--- config.mk ---
export PLATFORM = ihp-sg13g2
export DESIGN_NAME = mem_port_arbiter
export DESIGN_NICKNAME = d
export VERILOG_FILES = /design/src/rtl/mem_port_arbiter.sv
export SDC_FILE = /design/constraint.sdc
export NUM_CORES = 1
export LEC_CHECK = 0
export ABC_AREA = 0
export BUFFER_PORTS_ARGS = -buffer_cell sg13g2_buf_4
export CAP_MARGIN = 15
export CORE_MARGIN = 22
export CORE_UTILIZATION = 51
export DETAILED_ROUTE_END_ITERATION = 6
export PLACE_DENSITY_LB_ADDON = 0.12
export SYNTH_ARGS = -nofsm -noshare
export SYNTH_HDL_FRONTEND = slang
export SYNTH_SLANG_ARGS = --single-unit
--- constraint.sdc ---
create_clock -name clk_i -period 1.15 [get_ports clk_i]
set_input_delay 0.1725 -clock clk_i [delete_from_list [all_inputs] [get_ports clk_i]]
set_output_delay 0.1725 -clock clk_i [all_outputs]
set_load 0.005 [all_outputs]
--- src/rtl/mem_port_arbiter.sv ---
// Two-requester (fetch/data) arbiter onto a single shared memory port, with an
// ack watchdog. Define ARB_RR_EN for round-robin tie-break instead of fixed dm priority.
module mem_port_arbiter #(
    parameter int unsigned ADDR_W  = 32,
    parameter int unsigned DATA_W  = 32,
    parameter int unsigned TIMEOUT = 255
) (
    input  logic              clk_i,
    input  logic              rst_i,
    input  logic              if_req_i,
    input  logic [ADDR_W-1:0] if_addr_i,
    input  logic              if_flush_i,
    output logic [DATA_W-1:0] if_rdata_o,
    output logic              if_done_o,
    input  logic              dm_req_i,
    input  logic              dm_we_i,
    input  logic [ADDR_W-1:0] dm_addr_i,
    input  logic [DATA_W-1:0] dm_wdata_i,
    output logic [DATA_W-1:0] dm_rdata_o,
    output logic              dm_done_o,
    output logic              mem_req_o,
    output logic              mem_we_o,
    output logic [ADDR_W-1:0] mem_addr_o,
    output logic [DATA_W-1:0] mem_wdata_o,
    input  logic [DATA_W-1:0] mem_rdata_i,
    input  logic              mem_ack_i,
    output logic              if_stall_o,
    output logic              dm_stall_o,
    output logic              err_o
);

    localparam int unsigned CNT_W  = 8;
    localparam logic [CNT_W-1:0] TO_LIM = CNT_W'(TIMEOUT);

    typedef enum logic [1:0] {
        IDLE   = 2'd0,
        GNT_IF = 2'd1,
        GNT_DM = 2'd2
    } state_t;

    state_t           state;
    logic [CNT_W-1:0] wait_cnt;
    logic             if_flushed;
    logic             if_elig;
    logic             dm_elig;
    logic             pick_dm;
    logic             timeout_hit;

    // A requester is ignored in the cycle its done pulse is showing
    assign if_elig = if_req_i & ~if_done_o & ~if_flush_i;
    assign dm_elig = dm_req_i & ~dm_done_o;

    assign timeout_hit = (TO_LIM != '0) && (wait_cnt == TO_LIM - CNT_W'(1));

    assign if_stall_o = if_req_i & ~if_done_o;
    assign dm_stall_o = dm_req_i & ~dm_done_o;

`ifdef ARB_RR_EN
    logic last_dm;

    // Tie goes to whichever side was not granted last
    assign pick_dm = dm_elig & (~if_elig | ~last_dm);

    always_ff @(posedge clk_i) begin
        if (rst_i) begin
            last_dm <= 1'b0;
        end else if (state == IDLE && (dm_elig || if_elig)) begin
            last_dm <= pick_dm;
        end
    end
`else
    assign pick_dm = dm_elig;
`endif

    always_ff @(posedge clk_i) begin
        if (rst_i) begin
            state       <= IDLE;
            wait_cnt    <= '0;
            if_flushed  <= 1'b0;
            mem_req_o   <= 1'b0;
            mem_we_o    <= 1'b0;
            mem_addr_o  <= '0;
            mem_wdata_o <= '0;
            if_rdata_o  <= '0;
            dm_rdata_o  <= '0;
            if_done_o   <= 1'b0;
            dm_done_o   <= 1'b0;
            err_o       <= 1'b0;
        end else begin
            if_done_o <= 1'b0;
            dm_done_o <= 1'b0;
            case (state)
                IDLE: begin
                    wait_cnt   <= '0;
                    if_flushed <= 1'b0;
                    if (pick_dm) begin
                        state       <= GNT_DM;
                        mem_req_o   <= 1'b1;
                        mem_we_o    <= dm_we_i;
                        mem_addr_o  <= dm_addr_i;
                        mem_wdata_o <= dm_wdata_i;
                    end else if (if_elig) begin
                        state       <= GNT_IF;
                        mem_req_o   <= 1'b1;
                        mem_we_o    <= 1'b0;
                        mem_addr_o  <= if_addr_i;
                        mem_wdata_o <= '0;
                    end
                end
                GNT_IF: begin
                    // A flush seen at any point in the grant cancels the result
                    if (mem_ack_i) begin
                        state     <= IDLE;
                        mem_req_o <= 1'b0;
                        mem_we_o  <= 1'b0;
                        if (!(if_flushed || if_flush_i)) begin
                            if_rdata_o <= mem_rdata_i;
                            if_done_o  <= 1'b1;
                        end
                    end else if (timeout_hit) begin
                        state     <= IDLE;
                        mem_req_o <= 1'b0;
                        mem_we_o  <= 1'b0;
                        err_o     <= 1'b1;
                        if (!(if_flushed || if_flush_i)) begin
                            if_rdata_o <= '0;
                            if_done_o  <= 1'b1;
                        end
                    end else begin
                        wait_cnt <= wait_cnt + CNT_W'(1);
                        if (if_flush_i) begin
                            if_flushed <= 1'b1;
                        end
                    end
                end
                GNT_DM: begin
                    if (mem_ack_i) begin
                        state     <= IDLE;
                        mem_req_o <= 1'b0;
                        mem_we_o  <= 1'b0;
                        dm_done_o <= 1'b1;
                        if (!mem_we_o) begin
                            dm_rdata_o <= mem_rdata_i;
                        end
                    end else if (timeout_hit) begin
                        state      <= IDLE;
                        mem_req_o  <= 1'b0;
                        mem_we_o   <= 1'b0;
                        err_o      <= 1'b1;
                        dm_rdata_o <= '0;
                        dm_done_o  <= 1'b1;
                    end else begin
                        wait_cnt <= wait_cnt + CNT_W'(1);
                    end
                end
                default: begin
                    state     <= IDLE;
                    mem_req_o <= 1'b0;
                    mem_we_o  <= 1'b0;
                end
            endcase
        end
    end

endmodule
Yosys cells after proc, flatten, opt, wreduce, memory -nomap -nowiden
Index checks and enable logic that the tools add are counted.
Word-level totals
  word-level logic and storage cells: 86
  bits of input ports: 135
  output and inout bits: 135
  register bits after elaboration: 144
Operators by class
  reduce and logical (&&, ||, !) cells: 16
  mux-type cells: 36
  eq/ne operators: 11
  bitwise operators: 10
  $add $sub $neg: 1
Operator list (count)
  32-bit two-way mux: 11
  8-bit two-way mux: 2
  8-bit one-hot mux with 2 select lines: 1
  1-bit two-way mux: 14
  2-bit inequality test (second input constant): 6
  3-bit AND reduction: 4
  8-bit by 1-bit adder with 8-bit output (second input constant): 1
  8-bit == test (second input constant): 1
  2-bit two-way mux: 4
  2-bit nonzero test: 4
  1-bit inverter: 7
  1-bit one-hot mux with 2 select lines: 3
  2-bit OR reduction: 3
  2-bit one-hot mux with 2 select lines: 1
  2-bit AND reduction: 2
  4-bit AND reduction: 1
  1-bit bitwise AND: 3
  3-bit by 1-bit inequality test with 1-bit output (second input constant): 1
  3-bit inequality test (second input constant): 1
  2-bit by 1-bit == test with 1-bit output (second input constant): 1
  2-bit == test (second input constant): 1
  2-bit zero test: 1
  1-bit logical OR: 1

Logic depth before layout (Yosys ltp)
Gate-level depths: netlist of the first run.
  word-level depth: 6
  mapped depth: 8

Worst setup path before layout of the first run
No wires, ideal clock.
  path kind: reg2reg
  from: register state[1]
  to: register if_rdata_o[11]
  setup time: 0.127 ns
  stages on the path, launching flop included: 7
  slack: 0.128 ns
  path buffers: 2
  data required time: 1.023 ns
  arrival time: 0.895 ns
  cells stage by stage: dfrbpq_1 > buf_8 > or2_1 > nor4_2 > buf_8 > nand2_2 > o21ai_1
Between the ends
  cells in the longest elaborated chain, start to end: 2
RTL lines
  from (decl): line 41  | state_t state;
  from (signal assigned): line 77  | state <= IDLE;
  from (signal assigned): line 97  | state <= GNT_DM;
  from (signal assigned): line 103  | state <= GNT_IF;
  2-bit by 1-bit == test with 1-bit output: line 92  | case (state)
  3-bit AND reduction (no source line)
  to (signal assigned): line 117  | if_rdata_o <= mem_rdata_i;
  to (decl): line 13  | output logic [DATA_W-1:0] if_rdata_o,
Every way passes these cells.
A chain may end at the register's enable or synchronous reset.

==> implementation parameters, run 1 <==
Parameter                              Value

Run status
  Run status    finished with violations
  Failing checks    max-fanout violations, negative setup slack

Drt
  Remaining DRCs    0
  Final WL    40.4 mm
  Routed wire length per instance    30.6 um
  Antenna Nets Post-Route    0
  Vias per std cell    5.83
  Vias    7679
  Initial drt markers    557
  Detailed-router iteration count before antenna repair    5

Die
  Die outline width    202 um
  Ports placed on the boundary    270
  Number of placement rows    41
  Well-tap cell count    0
  Initial cell density of the core    52.0%
  Area of the die    40700 um2
  Core Region    24400 um2
  Overall die height    202 um

Worst setup path
  Worst setup SP type    input pin
  Critical path's slowest cell    dlygate4sd3_1
  Cell-by-cell trace of the critical path    dlygate4sd3_1 > buf_4 > inv_1 > buf_1 > nand2_1 > o21ai_1
  Top delay family on crit path    buffers and inverters
  Arrival time worst endpoint    1.38 ns
  Critical Path RT    1.36 ns
  Highest net fanout along the worst path    8
  Kind of capture point of the worst setup path    register
  WS Path Type    input pin to register
  Crit path largest cell delay    0.38 ns
  Buffering stage count on the worst path with inverters included    4

STA
  Max transition margin    88.2%
  Unrepaired setup endpoints after global routing    true
  Total setup violations reported at the end of the flow    3
  Final critical-path setup slack    -0.0181 ns
  Number of max-fanout violations in the final report    1
  Final period util    102%
  Final clock skew    0.0109 ns
  Max Freq    0.856 GHz
  Number of max-slew violations in the final report    0
  Worst slew pin tran    0.296 ns
  Final Hold Violating Endpoints    0
  Final period demand of the worst path    1.17 ns

Placement
  Total placed instance area    17900 um2
  Weighted congestion reported at the end of routability-driven placement    0.610
  HPWL after DPL    27.1 mm
  Worst slack after detailed placement    -0.0833 ns
  Number of port buffers    269

CTS
  H-tree levels    5
  Max Root-Sink Buffers    3
  Total CTS buffers    49
  Num Clock Sinks    144
  Clock insertion delay at the later pin of the skew report    0.37 ns
  Clk root buf    buf_8
  Clock tree from TritonCTS    built
  Worst-path clk slew    0.03 ns

Cells and area
  Most frequent cells in the layout    282 x buf_4, 144 x tiehi, 143 x dfrbpq_1, 95 x a21oi_1, 73 x nand2_1
  Count of nets after finishing    1439
  Most common cell after layout, fill and taps aside    buf_4
  Antenna cells    0
  Design area    21000 um2
  Fraction of final layout cells with drive strength greater than 1    32.1%
  Area growth syn-to-layout    65.3%

Pwr
  Power density over cell area    725 nW/um2
  Worst IR Drop VDD    13.7 mV
  Leakage power of the design    449 nW

Run
  Max Cap Violations    0

Synth
  Number of distinct standard cells referenced by the synthesized netlist    30
  Combinational family with the most area after synthesis    simple AND/OR/NAND/NOR gates
  Mux cell area share after synthesis    4.58%
  Synthesized-area fraction occupied by ao, oa, aoi and oai cells    15.7%
  Synthesis-stage register bit count    144
  Instance count of the mapped netlist    720
  Post-Syn Area    12700 um2
  Post-synthesis sequential area ratio    55.6%
  Simple-gate area share of the yosys netlist    16.8%
  Post-Syn Area per Cell    17.6 um2
  Xor/xnor cell area share of the yosys netlist    0.686%
  Warning count from the yosys run    1

Worst hold path
  Hold/Removal Path Class    input pin to register

Global route
  Overall global routing resource usage    12.0%
  Vias in the first global route    7522
  Pin count of the biggest net entering global routing    17
  Wire length of the first global-routing pass    56.2 mm
  Total congestion overflow    0
  Initial antenna violation count    0
==> layer usage <==
| layer | GRT usage, % | vias to the layer above | wire [um] |
|---|---|---|---|
| Metal4 | 0.419 | 6 | 2250 |
| Metal3 | 17.5 | 353 | 16200 |
| Metal1 | - | 3701 | - |
| Metal5 | 0 | - | 43 |
| Metal2 | 31.9 | 3619 | 21900 |
==> timing repair <==
action                     CTS  global route
pin swaps                    0            10
gates resized for setup      9            52
setup endpoints to repair    8           106
hold endpoints to repair    67             1
hold buffers                64             1
setup buffers                6             7
==> cell type report <==
type / count / area (um2)
clock buffer: 49 / 1500
clock inverter: 16 / 87.1
fill: 764 / 3420
inverter: 14 / 81.6
multi-input combinational: 492 / 4900
sequential: 144 / 7060
tie: 144 / 1050
timing repair buffer: 459 / 6310
==> stage by stage <==
step / cells / utilization, % / hold WS [ns] / total power [mW] / TNS (ns)
2_1_floorplan: 863 / - / 0.261 / 8.02 / 0
3_3_place_gp: 1176 / 73.5 / 0.284 / 8.90 / 0
3_5_place_dp: 1177 / 73.6 / 0.289 / 8.92 / -0.596
4_1_cts: 1311 / 84.8 / 0.00195 / 15.0 / 0
5_1_grt: 1318 / 86.0 / 0.0227 / 15.6 / -0.615
6_report: 1318 / 86.0 / 0.0238 / 15.2 / -0.0483
==> power by group <==
group          total (mW)  internal [mW]  switching (mW)
clock                6.01           4.16            1.85
sequential           7.34           7.19           0.149
combinational        1.87           1.02           0.850
==> tightest hold or removal path: cells and delay by family <==
kind,cells,cell delay (ns)
AOI/OAI and AO/OA,1,0.08
buffers and inverters,1,0.06
and+or+nand+nor,1,0.04
==> cell families (layout without fill, tap and decap cells) <==
| group | Yosys count | count (layout) |
|---|---|---|
| XOR/XNOR | 6 | 6 |
| flip-flops | 144 | 144 |
| other | 1 | 144 |
| AO/OA/AOI/OAI | 209 | 209 |
| buffers and inverters | 83 | 538 |
| AND/OR/NAND/NOR | 245 | 245 |
| multiplexers | 32 | 32 |
==> flip-flops by register name (all words and copies together) (netlist names) <==
register     cells
state            2
if_rdata_o      32
if_flushed       1
if_done_o        1
mem_req_o        1
mem_wdata_o     32
err_o            1
mem_we_o         1
dm_rdata_o      32
dm_done_o        1
mem_addr_o      32
wait_cnt         8
==> path summary, 6_finish.rpt <==
| kind | start | to | slack [ns] | cells after the start |
|---|---|---|---|---|
| max | rst_i | if_rdata_o[25] | -0.02 | 6 |
| min | dm_wdata_i[23] | mem_wdata_o[23] | 0.02 | 3 |
| max reg2reg | dm_done_o | mem_wdata_o[16] | -0.02 | 8 |
| min reg2reg | if_rdata_o[12] | if_rdata_o[12] | 0.29 | 2 |
==> cells in the mapped netlist <==
library cell | n | area share, %
mux2_1 | 32 | 4.6
xnor2_1 | 6 | 0.69
nor4_1 | 2 | 0.17
a21oi_1 | 103 | 7.4
buf_1 | 29 | 1.7
nand3_1 | 38 | 2.7
buf_2 | 24 | 1.7
nor2b_1 | 2 | 0.14
o21ai_1 | 66 | 4.7
dfrbpq_1 | 144 | 56
tiehi | 1 | 0.057
nor2_2 | 2 | 0.17
a221oi_1 | 3 | 0.34
a22oi_1 | 33 | 2.8
a21o_1 | 2 | 0.20
inv_4 | 1 | 0.086
or2_1 | 3 | 0.21
a21oi_2 | 2 | 0.23
nand2_2 | 20 | 1.7
and2_1 | 3 | 0.21
inv_1 | 13 | 0.56
nor2_1 | 9 | 0.51
nand2_1 | 81 | 4.6
buf_8 | 11 | 2.0
buf_4 | 5 | 0.57
nor4_2 | 1 | 0.17
nand4_1 | 5 | 0.43
and4_1 | 1 | 0.11
nor3_1 | 70 | 5.0
nand2b_1 | 8 | 0.57
No activity file was read; power rests on OpenSTA's default activity.
==> inputs of run 2 (changes only) <==
Settings changed: GPL_TIMING_DRIVEN from default to 0, PLACE_DENSITY from default to 0.88, PLACE_DENSITY_LB_ADDON 0.12 to default, REMOVE_ABC_BUFFERS from default to 1.
==> run 2 against run 1 <==
The flow still finishes with violations (max-fanout violations, negative setup slack). Worst hold slack gained 0.016 ns. Clock power is 3.3% higher. Clock skew grew 0.0022 ns. Sequential share of layout area decreased by 1.4 points. Global-route usage increased by 2.6 points. Non-clock buffer count is 27 higher. Die area did not move. Flip-flop and latch count stayed put. Fmax is 8.7% lower. Largest cell class is now buffers. Largest power group unchanged.
==> implementation parameters, run 2 (synthesis results as in run 1) <==
Parameter                              Value

Worst setup path
  Worst setup SP type    register
  Critical path's slowest cell    dfrbpq_2
  WS Path Type    register to register
  Kind of capture point of the worst setup path    register
  Arrival time worst endpoint    1.49 ns
  Crit path largest cell delay    0.20 ns
  Critical Path RT    1.36 ns
  Cell-by-cell trace of the critical path    or2_1 > buf_8 > buf_16 > nor2_2 > buf_8 > buf_16 > buf_4 > nand2_1 > a21oi_1
  Highest net fanout along the worst path    6

Drt
  Vias per std cell    6.58
  Antenna Nets Post-Route    0
  Detailed-router iteration count before antenna repair    5
  Final WL    52.1 mm
  Routed wire length per instance    38.7 um
  Remaining DRCs    0
  Initial drt markers    1053
  Vias    8844

Die
  Core Region    24400 um2
  Area of the die    40700 um2
  Die outline width    202 um
  Ports placed on the boundary    270
  Well-tap cell count    0
  Overall die height    202 um
  Number of placement rows    41
  Initial cell density of the core    52.0%

Global route
  Total congestion overflow    0
  Pin count of the biggest net entering global routing    17
  Vias in the first global route    8070
  Wire length of the first global-routing pass    66.4 mm
  Initial antenna violation count    0
  Overall global routing resource usage    14.6%

Placement
  Total placed instance area    17600 um2
  Worst slack after detailed placement    -1.08 ns
  Number of port buffers    269
  Weighted congestion reported at the end of routability-driven placement    0.615
  HPWL after DPL    29.4 mm

CTS
  Total CTS buffers    49
  Clock tree from TritonCTS    built
  Clock insertion delay at the later pin of the skew report    0.38 ns
  Max Root-Sink Buffers    3
  H-tree levels    5
  Worst-path clk slew    0.03 ns
  Clk root buf    buf_8
  Num Clock Sinks    144

STA
  Unrepaired setup endpoints after global routing    true
  Number of max-slew violations in the final report    0
  Worst slew pin tran    0.254 ns
  Max transition margin    89.9%
  Final critical-path setup slack    -0.129 ns
  Number of max-fanout violations in the final report    1
  Final period demand of the worst path    1.28 ns
  Final period util    111%
  Final clock skew    0.0131 ns
  Total setup violations reported at the end of the flow    21
  Sum Neg Setup Slack    -0.749 ns
  Max Freq    0.782 GHz
  Final Hold Violating Endpoints    0

Cells and area
  Most common cell after layout, fill and taps aside    buf_4
  Area growth syn-to-layout    72.9%
  Fraction of final layout cells with drive strength greater than 1    35.5%
  Count of nets after finishing    1466
  Final Util    89.9%
  Design area    21900 um2
  Most frequent cells in the layout    290 x buf_4, 144 x tiehi, 135 x dfrbpq_1, 91 x a21oi_1, 74 x nand2_1
  Antenna cells    0

Pwr
  Worst IR Drop VDD    6.71 mV
  Leakage power of the design    435 nW
  Power density over cell area    720 nW/um2

Worst hold path
  Hold/Removal Path Class    input pin to register

Run
  Max Cap Violations    0

Run status
  Run status    finished with violations
  Failing checks    max-fanout violations, negative setup slack
-- run 2: changes by cell type in the layout (fill, tap and decap cells not counted), sizes merged --
cell,before,now
buf,443,470
-- run 2: critical path, delay by kind of cell (launching register included) --
family	cells	cell delay (ns)
AO/OA/AOI/OAI	1	0.16
AND/OR/NAND/NOR	3	0.33
flip-flops	1	0.20
buffers and inverters	5	0.42
-- run 2: area by class of cell --
type / instances / area [um2]
clock buffer: 49 / 1500
clock inverter: 16 / 87.1
fill: 576 / 2460
inverter: 14 / 81.6
multi-input combinational: 492 / 5000
sequential: 144 / 7070
tie: 144 / 1050
timing repair buffer: 486 / 7160
-- run 2: power by group --
part	internal, mW	total (mW)	switching (mW)
combinational	1.20	2.25	1.05
clock	4.17	6.21	2.04
sequential	7.19	7.35	0.162
-- run 2: timing repair --
item	in CTS	in global routing
hold endpoints to repair	64	2
setup buffers	25	35
pin swaps	15	30
hold buffers	63	2
endpoints found under the setup margin	137	128
gates resized for setup	141	89
-- run 2: layer usage --
layer   share of wire (%)  wire length, um  GRT usage, %  vias to the layer above
Metal1                  -                -             -                     3760
Metal5              0.079               41             0                        -
Metal2                 48            25200          39.6                     4269
Metal3                 38            20000          20.5                      805
Metal4                 13             6870         0.881                       10
-- run 2: final timing paths --
path                                     start             end  slack [ns]  cells past startpoint
worst min-delay path                   dm_we_i        mem_we_o        0.04                      3
worst max register to register        state[1]  mem_wdata_o[8]       -0.13                      9
worst min register to register  mem_addr_o[15]  mem_addr_o[15]        0.30                      2
worst max-delay path                  state[1]  mem_wdata_o[8]       -0.13                      9
-- run 2: metrics by stage --
step           hold WS (ns)  std cells  total power, mW
3_3_place_gp          0.283       1063             8.76
4_1_cts             0.00213       1312             15.3
6_report             0.0397       1345             15.8
3_5_place_dp          0.285       1165             8.91
5_1_grt              0.0460       1345             16.2
2_1_floorplan         0.225        794             7.89
